## src/rtl/idp_pkg.sv

```systemverilog
// Shared constants and types for the IDP window tracker.
package idp_pkg;

    localparam int unsigned IDP_ADDR_W   = 20;
    localparam int unsigned IDP_NUM_TAPS = 8;
    localparam int unsigned IDP_DEPTH    = 16;
    localparam int unsigned IDP_STEP_W   = 4;
    localparam int unsigned IDP_PTR_W    = $clog2(IDP_DEPTH);
    localparam int unsigned IDP_CNT_W    = $clog2(IDP_DEPTH) + 1;

    typedef logic [IDP_ADDR_W-1:0] addr_t;

endpackage

```

## src/rtl/idp_ring_buffer.sv

```systemverilog
// Address ring: storage, read/write pointers, occupancy count and sticky overflow flag.
module idp_ring_buffer
    import idp_pkg::*;
#(
    parameter int unsigned ADDR_W = IDP_ADDR_W,
    parameter int unsigned DEPTH  = IDP_DEPTH,
    localparam int unsigned PTR_W = $clog2(DEPTH),
    localparam int unsigned CNT_W = $clog2(DEPTH) + 1
) (
    input  logic              clk,
    input  logic              rst,
    input  logic              i_flush,
    input  logic              i_wr_vld,
    input  logic [ADDR_W-1:0] i_wr_addr,
    input  logic              i_adv,
    input  logic [CNT_W-1:0]  i_adv_step,
    output logic              o_wr_rdy,
    output logic [CNT_W-1:0]  o_count,
    output logic [CNT_W-1:0]  o_count_nxt_c,
    output logic              o_full,
    output logic              o_empty,
    output logic              o_ovf_err,
    output logic [PTR_W-1:0]  o_rd_ptr,
    output logic [ADDR_W-1:0] o_mem [DEPTH]
);

    logic [ADDR_W-1:0] r_mem [DEPTH];
    logic [PTR_W-1:0]  r_wr_ptr;
    logic [PTR_W-1:0]  r_rd_ptr;
    logic [CNT_W-1:0]  r_count;
    logic              r_wr_rdy;
    logic              r_full;
    logic              r_empty;
    logic              r_ovf_err;

    logic              w_push;
    logic              w_ovf;
    logic [CNT_W-1:0]  w_count_nxt;

    // wr_rdy is the registered view of space, so a same-cycle advance never bypasses it
    assign w_push = i_wr_vld & r_wr_rdy & ~i_flush;
    assign w_ovf  = i_wr_vld & ~r_wr_rdy & ~i_flush;

    always_comb begin
        w_count_nxt = r_count + CNT_W'(w_push);
        if (i_adv) begin
            w_count_nxt = w_count_nxt - i_adv_step;
        end
        if (i_flush) begin
            w_count_nxt = '0;
        end
    end

    always_ff @(posedge clk) begin
        if (rst) begin
            r_wr_ptr  <= '0;
            r_rd_ptr  <= '0;
            r_count   <= '0;
            r_wr_rdy  <= 1'b1;
            r_full    <= 1'b0;
            r_empty   <= 1'b1;
            r_ovf_err <= 1'b0;
        end else begin
            if (w_ovf) begin
                r_ovf_err <= 1'b1;
            end
            if (i_flush) begin
                r_wr_ptr <= '0;
                r_rd_ptr <= '0;
            end else begin
                if (w_push) begin
                    r_wr_ptr <= r_wr_ptr + PTR_W'(1);
                end
                if (i_adv) begin
                    r_rd_ptr <= r_rd_ptr + PTR_W'(i_adv_step);
                end
            end
            r_count  <= w_count_nxt;
            r_wr_rdy <= (w_count_nxt < CNT_W'(DEPTH));
            r_full   <= (w_count_nxt == CNT_W'(DEPTH));
            r_empty  <= (w_count_nxt == '0);
        end
    end

    // Storage needs no reset: unused slots are masked off at the taps
    always_ff @(posedge clk) begin
        if (w_push && !rst) begin
            r_mem[r_wr_ptr] <= i_wr_addr;
        end
    end

    assign o_wr_rdy      = r_wr_rdy;
    assign o_count       = r_count;
    assign o_count_nxt_c = w_count_nxt;
    assign o_full        = r_full;
    assign o_empty       = r_empty;
    assign o_ovf_err     = r_ovf_err;
    assign o_rd_ptr      = r_rd_ptr;
    assign o_mem         = r_mem;

endmodule

```

## src/rtl/idp_window_tracker.sv

```systemverilog
// Sliding window over landed pixel-memory line addresses, with strided advance,
// backpressure, flush and end-of-feature-map drain.
module idp_window_tracker
    import idp_pkg::*;
#(
    parameter int unsigned ADDR_W   = IDP_ADDR_W,
    parameter int unsigned NUM_TAPS = IDP_NUM_TAPS,
    parameter int unsigned DEPTH    = IDP_DEPTH,
    parameter int unsigned STEP_W   = IDP_STEP_W
) (
    input  logic                       clk,
    input  logic                       rst,
    input  logic                       flush,
    input  logic                       drain,
    input  logic                       wr_vld,
    output logic                       wr_rdy,
    input  logic [ADDR_W-1:0]          wr_addr,
    input  logic                       rd_req,
    input  logic [STEP_W-1:0]          rd_step,
    output logic                       rd_ack,
    output logic                       win_vld,
    output logic [NUM_TAPS-1:0]        win_mask,
    output logic [NUM_TAPS*ADDR_W-1:0] win_addr,
    output logic [$clog2(DEPTH):0]     count,
    output logic                       full,
    output logic                       empty,
    output logic                       ovf_err
);

    localparam int unsigned PTR_W = $clog2(DEPTH);
    localparam int unsigned CNT_W = $clog2(DEPTH) + 1;
    localparam int unsigned CMP_W = (STEP_W > CNT_W) ? STEP_W : CNT_W;

    logic [ADDR_W-1:0]   w_mem [DEPTH];
    logic [PTR_W-1:0]    w_rd_ptr;
    logic [CNT_W-1:0]    w_count;
    logic [CNT_W-1:0]    w_count_nxt;
    logic [CMP_W-1:0]    w_step_cmp;
    logic [CNT_W-1:0]    w_eff_step;
    logic [NUM_TAPS-1:0] w_mask_nxt;
    logic                w_rd_ack;

    logic                r_win_vld;
    logic [NUM_TAPS-1:0] r_win_mask;

    idp_ring_buffer #(
        .ADDR_W (ADDR_W),
        .DEPTH  (DEPTH)
    ) u_ring (
        .clk           (clk),
        .rst           (rst),
        .i_flush       (flush),
        .i_wr_vld      (wr_vld),
        .i_wr_addr     (wr_addr),
        .i_adv         (w_rd_ack),
        .i_adv_step    (w_eff_step),
        .o_wr_rdy      (wr_rdy),
        .o_count       (w_count),
        .o_count_nxt_c (w_count_nxt),
        .o_full        (full),
        .o_empty       (empty),
        .o_ovf_err     (ovf_err),
        .o_rd_ptr      (w_rd_ptr),
        .o_mem         (w_mem)
    );

    // Clamp to the window width and to what is live, so a drain tail retires cleanly
    always_comb begin
        w_step_cmp = CMP_W'(rd_step);
        if (w_step_cmp > CMP_W'(NUM_TAPS)) begin
            w_step_cmp = CMP_W'(NUM_TAPS);
        end
        if (w_step_cmp > CMP_W'(w_count)) begin
            w_step_cmp = CMP_W'(w_count);
        end
    end

    assign w_eff_step = CNT_W'(w_step_cmp);
    assign w_rd_ack   = rd_req & r_win_vld & (rd_step != '0) & ~flush & ~rst;

    always_comb begin
        w_mask_nxt = '0;
        for (int k = 0; k < NUM_TAPS; k++) begin
            w_mask_nxt[k] = (CNT_W'(k) < w_count_nxt);
        end
    end

    always_ff @(posedge clk) begin
        if (rst) begin
            r_win_vld  <= 1'b0;
            r_win_mask <= '0;
        end else begin
            r_win_vld  <= (w_count_nxt >= CNT_W'(NUM_TAPS)) | (drain & (w_count_nxt != '0));
            r_win_mask <= w_mask_nxt;
        end
    end

    // Tap k reads slot rd_ptr+k; dead taps read zero
    always_comb begin
        win_addr = '0;
        for (int k = 0; k < NUM_TAPS; k++) begin
            if (r_win_mask[k]) begin
                win_addr[k*ADDR_W +: ADDR_W] = w_mem[w_rd_ptr + PTR_W'(k)];
            end
        end
    end

    assign rd_ack   = w_rd_ack;
    assign win_vld  = r_win_vld;
    assign win_mask = r_win_mask;
    assign count    = w_count;

endmodule

```

## config.mk

```make
export PLATFORM = ihp-sg13g2
export DESIGN_NAME = idp_window_tracker
export DESIGN_NICKNAME = d
export VERILOG_FILES = /design/src/rtl/idp_pkg.sv /design/src/rtl/idp_ring_buffer.sv /design/src/rtl/idp_window_tracker.sv
export SDC_FILE = /design/constraint.sdc
export NUM_CORES = 1
export LEC_CHECK = 0
export ABC_AREA = 1
export BUFFER_PORTS_ARGS = -buffer_cell sg13g2_buf_2
export CELL_PAD_IN_SITES_DETAIL_PLACEMENT = 0
export CELL_PAD_IN_SITES_GLOBAL_PLACEMENT = 1
export CORE_AREA = 22 22 366 369
export DETAILED_ROUTE_END_ITERATION = 10
export DIE_AREA = 0 0 388 391
export GPL_ROUTABILITY_DRIVEN = 0
export PLACE_DENSITY_LB_ADDON = 0.2
export SLEW_MARGIN = 20
export SYNTH_ARGS = -nofsm -noshare
export SYNTH_HDL_FRONTEND = slang
export SYNTH_HIERARCHICAL = 1
export SYNTH_SLANG_ARGS = --single-unit
```

## constraint.sdc

```tcl
create_clock -name clk -period 2.5 [get_ports clk]
set_clock_uncertainty 0.2 [all_clocks]
set_input_delay 0.375 -clock clk [delete_from_list [all_inputs] [get_ports clk]]
set_output_delay 0.375 -clock clk [all_outputs]
set_load 0.1 [all_outputs]
```

==> insert_results.sql, run 1 <==
INSERT INTO impl_metrics (metric_group, metric, value, unit) VALUES
('routing', 'wl_metal4', '5650', 'µm'),
('synthesis', 'mappedNetlistArea', '50500', 'µm²'),
('place', 'dp.final_hpwl', '133000', 'µm'),
('routing', 'detailedRoute.firstPassIterationCount', '5', ''),
('clock_network', 'cts_max_level', '3', ''),
('timing', 'fanout_violations', '0', ''),
('synthesis', 'synth.yosys.warnings', '4', ''),
('clock_network', 'cts.path.max_buffers', '3', ''),
('timing', 'report.final.hold_viol_count', '0', ''),
('timing', 'max_freq', '0.415', 'GHz'),
('power_and_ir_drop', 'total_power', '0.0139', 'W'),
('grt', 'global_route.overflow_total', '0', ''),
('clock_network', 'clkTransAtPathRegs', '0.03', 'ns'),
('grt', 'first_global_vias', '30923', ''),
('setup_path', 'required_time_of_the_worst_setup_path', '1.92', 'ns'),
('floorplan', 'n_tap_cell', '0', ''),
('routing', 'drc', '0', ''),
('floorplan', 'core.rowCount', '91', ''),
('timing', 'maxSlewViolCount', '0', ''),
('setup_path', 'crit_path_end_kind', 'output port', ''),
('floorplan', 'floorplan.die_area', '152000', 'µm²'),
('routing', 'via_count', '31198', ''),
('timing', 'grt_setup_unrepaired', 'true', ''),
('grt', 'grt_max_degree', '9', ''),
('grt', 'first_pass_grt_wire_length', '232000', 'µm'),
('timing', 'fin_crit_sh', '96.4', '%'),
('routing', 'antenna_violating_nets_left', '0', ''),
('run_status', 'run_status', 'finished clean', ''),
('clock_network', 'cts_tree', 'built', ''),
('power_and_ir_drop', 'power_per_cell_area', '210', 'nW/µm²'),
('synthesis', 'synth.lib_cells_used.distinct', '33', ''),
('setup_path', 'timing.setup.critical_path_class', 'reg -> out', ''),
('clock_network', 'clkLatencyLatePin', '0.29', 'ns'),
('synthesis', 'synth_largest_area_cell', 'sg13g2_dfrbpq_1', ''),
('floorplan', 'width_of_the_die', '388', 'µm'),
('floorplan', 'die_height', '391', 'µm'),
('final_layout', 'antennaDiodeCount', '0', ''),
('power_and_ir_drop', 'vdd_drop_max', '0.0178', 'V'),
('clock_network', 'clk_root_buffer_cell', 'sg13g2_buf_16', ''),
('clock_network', 'cts_num_sinks', '346', ''),
('timing', 'postLayoutSetupSlackWorst', '0.0901', 'ns'),
('floorplan', 'ios', '209', ''),
('setup_path', 'critical_path_arrival', '1.83', 'ns'),
('synthesis', 'synth_seq_area_share', '33.6', '%'),
('synthesis', 'number_of_standard_cells_after_synthesis', '4257', ''),
('timing', 'finalSetupViolations', '0', ''),
('floorplan', 'initial_utilization', '42.7', '%'),
('place', 'number_of_placed_cells_counting_well_taps', '5072', ''),
('routing', 'dr_wl_metal3', '88300', 'µm'),
('final_layout', 'stdcell_count', '5155', ''),
('timing', 'timing_worst_slew_pin_value', '0.443', 'ns'),
('clock_network', 'cts_inserted_buffers', '53', ''),
('min_path', 'hp-class', 'in -> reg', ''),
('timing', 'post-route-min-period', '2.41', 'ns'),
('routing', 'initialDrtViolationCount', '1817', ''),
('synthesis', 'yosys.cell_count.top_type', 'sg13g2_nand2_1', ''),
('power_and_ir_drop', 'p_leak', '3710', 'nW'),
('setup_path', 'timing.critical_path.fanout_max', '8', ''),
('synthesis', 'synthDominantCellAreaShare', '33.6', '%'),
('synthesis', 'synth.area.top_cells', 'sg13g2_dfrbpq_1 34%, sg13g2_nand2_1 25%, sg13g2_nand3_1 19%', ''),
('final_layout', 'synthToLayoutAreaGrowth', '31.2', '%'),
('synthesis', 'top_cells_by_instance_count_after_synthesis', '1712 x sg13g2_nand2_1, 1058 x sg13g2_nand3_1, 346 x sg13g2_dfrbpq_1', ''),
('final_layout', 'fillerInstances', '6858', ''),
('routing', 'drt-wirelength-per-cell', '31.5', 'µm'),
('synthesis', 'synth_seq_cells', '346', ''),
('timing', 'timing.max_slew.rel_slack', '82.3', '%'),
('grt', 'grt_antenna_before_repair', '0', ''),
('routing', 'metal2_length', '67900', 'µm'),
('final_layout', 'finish.net_count', '5182', ''),
('clock_network', 'hold_buffers', '0', ''),
('timing', 'tns', '0', 'ns'),
('synthesis', 'synth_flop_cell', 'sg13g2_dfrbpq_1', ''),
('place', 'place.port_buffers', '208', ''),
('grt', 'grtUsageTotal', '13.5', '%'),
('final_layout', 'drive_above_1_share', '16.3', '%'),
('synthesis', 'synth.avg_cell_area', '11.9', 'µm²'),
('routing', 'via_per_inst', '6.05', ''),
('setup_path', 'critical_path.startpoint_type', 'flop', ''),
('routing', 'top_layer_used', 'Metal5', ''),
('flow_run', 'maxCapViolCount', '0', ''),
('floorplan', 'std_cell_core_area', '118000', 'µm²'),
('place', 'dp_worst_setup_slack', '-0.00679', 'ns'),
('routing', 'drt_wl_total', '162000', 'µm');
==> cells by family after synthesis <==
kind of cell / synth area share, %
AO/OA/AOI/OAI: 9.39
XOR/XNOR: 0.604
buffers and inverters: 9.93
flip-flops: 33.6
other: 0.0432
AND/OR/NAND/NOR: 46.4
==> metal layers <==
layer,GRT usage (%),vias to the layer above
Metal1,-,15837
Metal2,26.4,14466
Metal3,27.0,865
Metal4,0.311,30
Metal5,0.0991,-
==> registers in the layout, summed over array words and instances (netlist names) <==
signal and flops:
u_ring/o_count 5, u_ring/o_empty 1, u_ring/o_full 1, u_ring/o_mem 320
u_ring/o_ovf_err 1, u_ring/o_rd_ptr 4, u_ring/o_wr_rdy 1, u_ring/r_wr_ptr 4
win_mask 8, win_vld 1
==> placed cells by master, fill, tap and decap left out, types with 2 or more instances in the layout <==
| cell | instances |
|---|---|
| sg13g2_dfrbpq_1 | 341 |
| sg13g2_buf_8 | 51 |
| sg13g2_buf_2 | 215 |
| sg13g2_nand2_2 | 133 |
| sg13g2_a21oi_1 | 58 |
| sg13g2_tiehi | 346 |
| sg13g2_dfrbpq_2 | 5 |
| sg13g2_nor2b_2 | 5 |
| sg13g2_buf_4 | 53 |
| sg13g2_xor2_1 | 7 |
| sg13g2_inv_4 | 3 |
| sg13g2_nand3_1 | 1058 |
| sg13g2_nand2_1 | 1586 |
| sg13g2_nor4_2 | 2 |
| sg13g2_inv_1 | 60 |
| sg13g2_nor3_1 | 9 |
| sg13g2_and2_1 | 57 |
| sg13g2_nor3_2 | 2 |
| sg13g2_nor2_1 | 29 |
| sg13g2_nand2b_1 | 7 |
| sg13g2_nand3b_1 | 2 |
| sg13g2_inv_2 | 11 |
| sg13g2_nor2_2 | 16 |
| sg13g2_buf_1 | 385 |
| sg13g2_a21oi_2 | 125 |
| sg13g2_buf_16 | 218 |
| sg13g2_nor2b_1 | 17 |
| sg13g2_o21ai_1 | 335 |
| sg13g2_xnor2_1 | 14 |
==> critical path: stages, from the launching register on <==
cell and delay [ns]:
sg13g2_dfrbpq_2 0.22, sg13g2_buf_1 0.10, sg13g2_buf_8 0.09, sg13g2_buf_1 0.14, sg13g2_buf_2 0.16, sg13g2_nand2_1 0.11, sg13g2_nand3_1 0.07, sg13g2_nand2_1 0.13
sg13g2_nand2_1 0.07, sg13g2_nand3_1 0.09, sg13g2_a21oi_1 0.21, sg13g2_buf_16 0.15
==> final cells by class <==
type / instances / area, µm² / share of cell area (%)
tie: 347 / 2520 / 3.81
multi-input combinational: 3466 / 29700 / 44.8
sequential: 346 / 17000 / 25.6
timing repair buffer: 864 / 14000 / 21.1
inverter: 74 / 439 / 0.664
clock buffer: 58 / 2630 / 3.98
==> final timing paths <==
check,slack [ns],cells past startpoint,endpoint,startpoint
setup / recovery,0.09,11,win_addr[58],u_ring/o_rd_ptr[0]
hold / removal,0.09,3,u_ring/o_ovf_err,wr_vld
setup reg to reg,0.25,22,win_vld,u_ring/o_count[1]
hold reg to reg,0.09,2,u_ring/o_ovf_err,u_ring/o_ovf_err
==> stage by stage <==
stage,hold slack (ns),instance area (µm²),util [%]
floorplan,0.0783,53000,-
global placement,0.0884,61500,52.0
detailed placement,0.0928,61500,52.0
CTS,0.0365,64800,54.8
global route,0.0350,66200,56.0
finish,0.0893,66200,56.0
==> power by group <==
group,switching [W],internal (W),total (W)
clock,0.00184,0.00337,0.00521
combinational,0.000594,0.000286,0.000881
sequential,0.000104,0.00773,0.00783
total,0.00253,0.0114,0.0139
==> timing repair <==
action	4_1_cts	5_1_grt
setup buffers	4	24
pin swaps	5	87
resized for setup	128	331
endpoints found under the setup margin	156	157
Power figures use the tool's default switching activity.
==> run 2: changes to the inputs <==
--- a/config.mk
+++ b/config.mk
@@ -13,6 +13,8 @@
 export DETAILED_ROUTE_END_ITERATION = 10
 export DIE_AREA = 0 0 388 391
 export GPL_ROUTABILITY_DRIVEN = 0
+export GPL_TIMING_DRIVEN = 0
+export HOLD_SLACK_MARGIN = 0.08
 export PLACE_DENSITY_LB_ADDON = 0.2
 export SLEW_MARGIN = 20
 export SYNTH_ARGS = -nofsm -noshare
==> run 2 against run 1 <==
Compared with the run above: combinational power is 9.3% higher; sequential share of layout area decreased by 1.2 points; final area increased by 5.1%; setup slack worse by 0.088 ns; via count grew 18%; non-clock buffer count is 140 higher; sequential cell count unchanged; sequential power rose by 0.8%; largest power group unchanged.
==> insert_results.sql, run 2 (synthesis gave the netlist of run 1 again) <==
INSERT INTO impl_metrics (metric_group, metric, value, unit) VALUES
('floorplan', 'std_cell_core_area', '118000', 'µm²'),
('final_layout', 'drive_above_1_share', '24.0', '%'),
('floorplan', 'n_tap_cell', '0', ''),
('power_and_ir_drop', 'total_power', '0.0141', 'W'),
('setup_path', 'critical_path_arrival', '1.92', 'ns'),
('timing', 'report.final.hold_viol_count', '0', ''),
('timing', 'fin_crit_sh', '99.9', '%'),
('timing', 'fin_worst_hold_slack', '0.0948', 'ns'),
('timing', 'post-route-min-period', '2.50', 'ns'),
('clock_network', 'clk_root_buffer_cell', 'sg13g2_buf_16', ''),
('power_and_ir_drop', 'vdd_drop_max', '0.0173', 'V'),
('timing', 'finalSetupViolations', '0', ''),
('final_layout', 'most-common-layout-cells', '1388 x sg13g2_nand2_1, 1058 x sg13g2_nand3_1, 346 x sg13g2_tiehi', ''),
('clock_network', 'cts_inserted_buffers', '53', ''),
('flow_run', 'maxCapViolCount', '0', ''),
('timing', 'fanout_violations', '0', ''),
('setup_path', 'worstPathBufferInverterCount', '6', ''),
('clock_network', 'cts_num_sinks', '346', ''),
('place', 'dp_worst_setup_slack', '-0.885', 'ns'),
('grt', 'global_route.overflow_total', '0', ''),
('clock_network', 'cts_max_level', '3', ''),
('routing', 'detailedRoute.firstPassIterationCount', '5', ''),
('final_layout', 'flip_flop_count_of_the_largest_register_all_copies_and_words_added', '320', ''),
('timing', 'maxSlewViolCount', '0', ''),
('setup_path', 'cp_cell_sequence', 'buf_16, buf_16, nor2_2, nor2_2, buf_2, nand2_2, nand2_2, buf_8, buf_16, nand2_2, nand3_1, a21oi_2, buf_8', ''),
('setup_path', 'cp_slowest_stage_delay', '0.24', 'ns'),
('clock_network', 'cts.path.max_buffers', '3', ''),
('final_layout', 'synthToLayoutAreaGrowth', '37.8', '%'),
('routing', 'drt_wl_total', '237000', 'µm'),
('routing', 'drt-wirelength-per-cell', '44.8', 'µm'),
('routing', 'drc', '0', ''),
('setup_path', 'critical_path.top_delay_family', 'buffers and inverters', ''),
('floorplan', 'width_of_the_die', '388', 'µm'),
('setup_path', 'timing.critical_path.slowest_stage_cell', 'sg13g2_dfrbpq_2', ''),
('clock_network', 'clkLatencyLatePin', '0.30', 'ns'),
('timing', 'grt_setup_unrepaired', 'true', ''),
('setup_path', 'required_time_of_the_worst_setup_path', '1.92', 'ns'),
('run_status', 'run_status', 'finished clean', ''),
('floorplan', 'core.rowCount', '91', ''),
('grt', 'grt_max_degree', '9', ''),
('final_layout', 'layout.core_utilization', '58.8', '%'),
('routing', 'antenna_violating_nets_left', '0', ''),
('final_layout', 'layout_commonest_cell', 'sg13g2_nand2_1', ''),
('power_and_ir_drop', 'power_per_cell_area', '203', 'nW/µm²'),
('timing', 'postLayoutSetupSlackWorst', '0.00247', 'ns'),
('floorplan', 'die_height', '391', 'µm'),
('clock_network', 'cts_tree', 'built', ''),
('grt', 'first_pass_grt_wire_length', '308000', 'µm'),
('power_and_ir_drop', 'p_leak', '3570', 'nW'),
('routing', 'via_per_inst', '6.97', ''),
('grt', 'first_global_vias', '33576', ''),
('floorplan', 'ios', '209', ''),
('timing', 'max_freq', '0.400', 'GHz'),
('routing', 'via_count', '36884', ''),
('final_layout', 'antennaDiodeCount', '0', ''),
('min_path', 'hp-class', 'reg -> reg', ''),
('place', 'place.port_buffers', '206', ''),
('timing', 'timing.max_slew.rel_slack', '81.3', '%'),
('grt', 'grtUsageTotal', '19.4', '%'),
('routing', 'initialDrtViolationCount', '4454', ''),
('final_layout', 'finish.net_count', '5322', ''),
('clock_network', 'clkTransAtPathRegs', '0.02', 'ns'),
('floorplan', 'floorplan.die_area', '152000', 'µm²'),
('place', 'dp.final_hpwl', '199000', 'µm'),
('setup_path', 'critical_path.startpoint_type', 'flop', ''),
('timing', 'timing_worst_slew_pin_value', '0.469', 'ns'),
('setup_path', 'timing.setup.critical_path_class', 'reg -> out', ''),
('grt', 'grt_antenna_before_repair', '0', ''),
('setup_path', 'timing.critical_path.fanout_max', '8', ''),
('setup_path', 'crit_path_end_kind', 'output port', ''),
('floorplan', 'initial_utilization', '42.7', '%'),
('final_layout', 'fillerInstances', '6663', '');
-- run 2: cell count changes in the layout (fill, tap and decap cells not counted), moves of 21 or more --
cell / delta
sg13g2_buf_8: +287
sg13g2_buf_4: +57
sg13g2_buf_16: -94
sg13g2_nand2_1: -198
sg13g2_a21oi_1: -21
sg13g2_nand2_2: +198
sg13g2_buf_2: -50
sg13g2_buf_1: -63
sg13g2_a21oi_2: +21
-- run 2: per-stage QoR --
| stage | std cells | area, µm² | setup TNS (ns) |
|---|---|---|---|
| 6_report | 5295 | 69500 | 0 |
| 4_1_cts | 5223 | 65400 | -0.0563 |
| 2_1_floorplan | 4601 | 53000 | 0 |
| 3_5_place_dp | 5140 | 57300 | -107.79 |
| 3_3_place_gp | 4807 | 54900 | -1.34 |
| 5_1_grt | 5295 | 69500 | -5.43 |
-- run 2: area by class of cell --
cell class              instances  area, µm²  share of cell area, %
plain buffers                 363       5320                   7.65
clock buffers                  58       2630                   3.78
flip-flops and latches        346      17000                   24.4
inverters                      74        459                  0.660
multi-input cells            3466      30500                   43.9
repair buffers                641      11100                   16.0
tie cells                     347       2520                   3.62
-- run 2: worst paths after layout --
kind,startpoint,slack [ns],cells past startpoint,endpoint
worst max-delay path,u_ring/o_rd_ptr[3],0.002,13,win_addr[120]
worst min-delay path,u_ring/o_ovf_err,0.09,2,u_ring/o_ovf_err
worst max register to register,u_ring/o_count[2],0.23,22,win_vld
worst min register to register,u_ring/o_ovf_err,0.09,2,u_ring/o_ovf_err
-- run 2: power breakdown --
part | total, W | switching [W] | internal, W
Sequential | 0.00789 | 0.000161 | 0.00773
Combinational | 0.000963 | 0.000666 | 0.000296
Clock | 0.00524 | 0.00187 | 0.00337
-- run 2: worst register-to-register path: stages, from the launching register on --
cell and delay, ns:
sg13g2_dfrbpq_2 0.20, sg13g2_inv_1 0.05, sg13g2_nor2_1 0.05, sg13g2_nor4_2 0.17
sg13g2_nand2_2 0.11, sg13g2_nand3_1 0.07, sg13g2_nand2_2 0.07, sg13g2_inv_1 0.04
sg13g2_nand3_1 0.11, sg13g2_nand2_2 0.07, sg13g2_nor2_2 0.05, sg13g2_nor2b_2 0.07
sg13g2_nor2b_2 0.04, sg13g2_o21ai_1 0.12, sg13g2_nand3_1 0.10, sg13g2_nand3_1 0.07
sg13g2_buf_4 0.11, sg13g2_inv_1 0.05, sg13g2_nor2_2 0.10, sg13g2_nand2_2 0.08
sg13g2_nor2_2 0.08, sg13g2_a21oi_2 0.08, sg13g2_and2_1 0.08
-- run 2: repair_timing --
action                     in CTS  in global routing
setup endpoints to repair     160                168
setup buffers                  24                 79
hold endpoints to repair       10                  0
gates resized for setup       942                514
hold buffers                    3                  0
pin swaps                      99                309
-- run 2: layer usage --
layer   track usage [%]  routed length [µm]
Metal2             39.8               87400
Metal3             31.6              104000
Metal4             5.45               37800
Metal5             1.78                7790
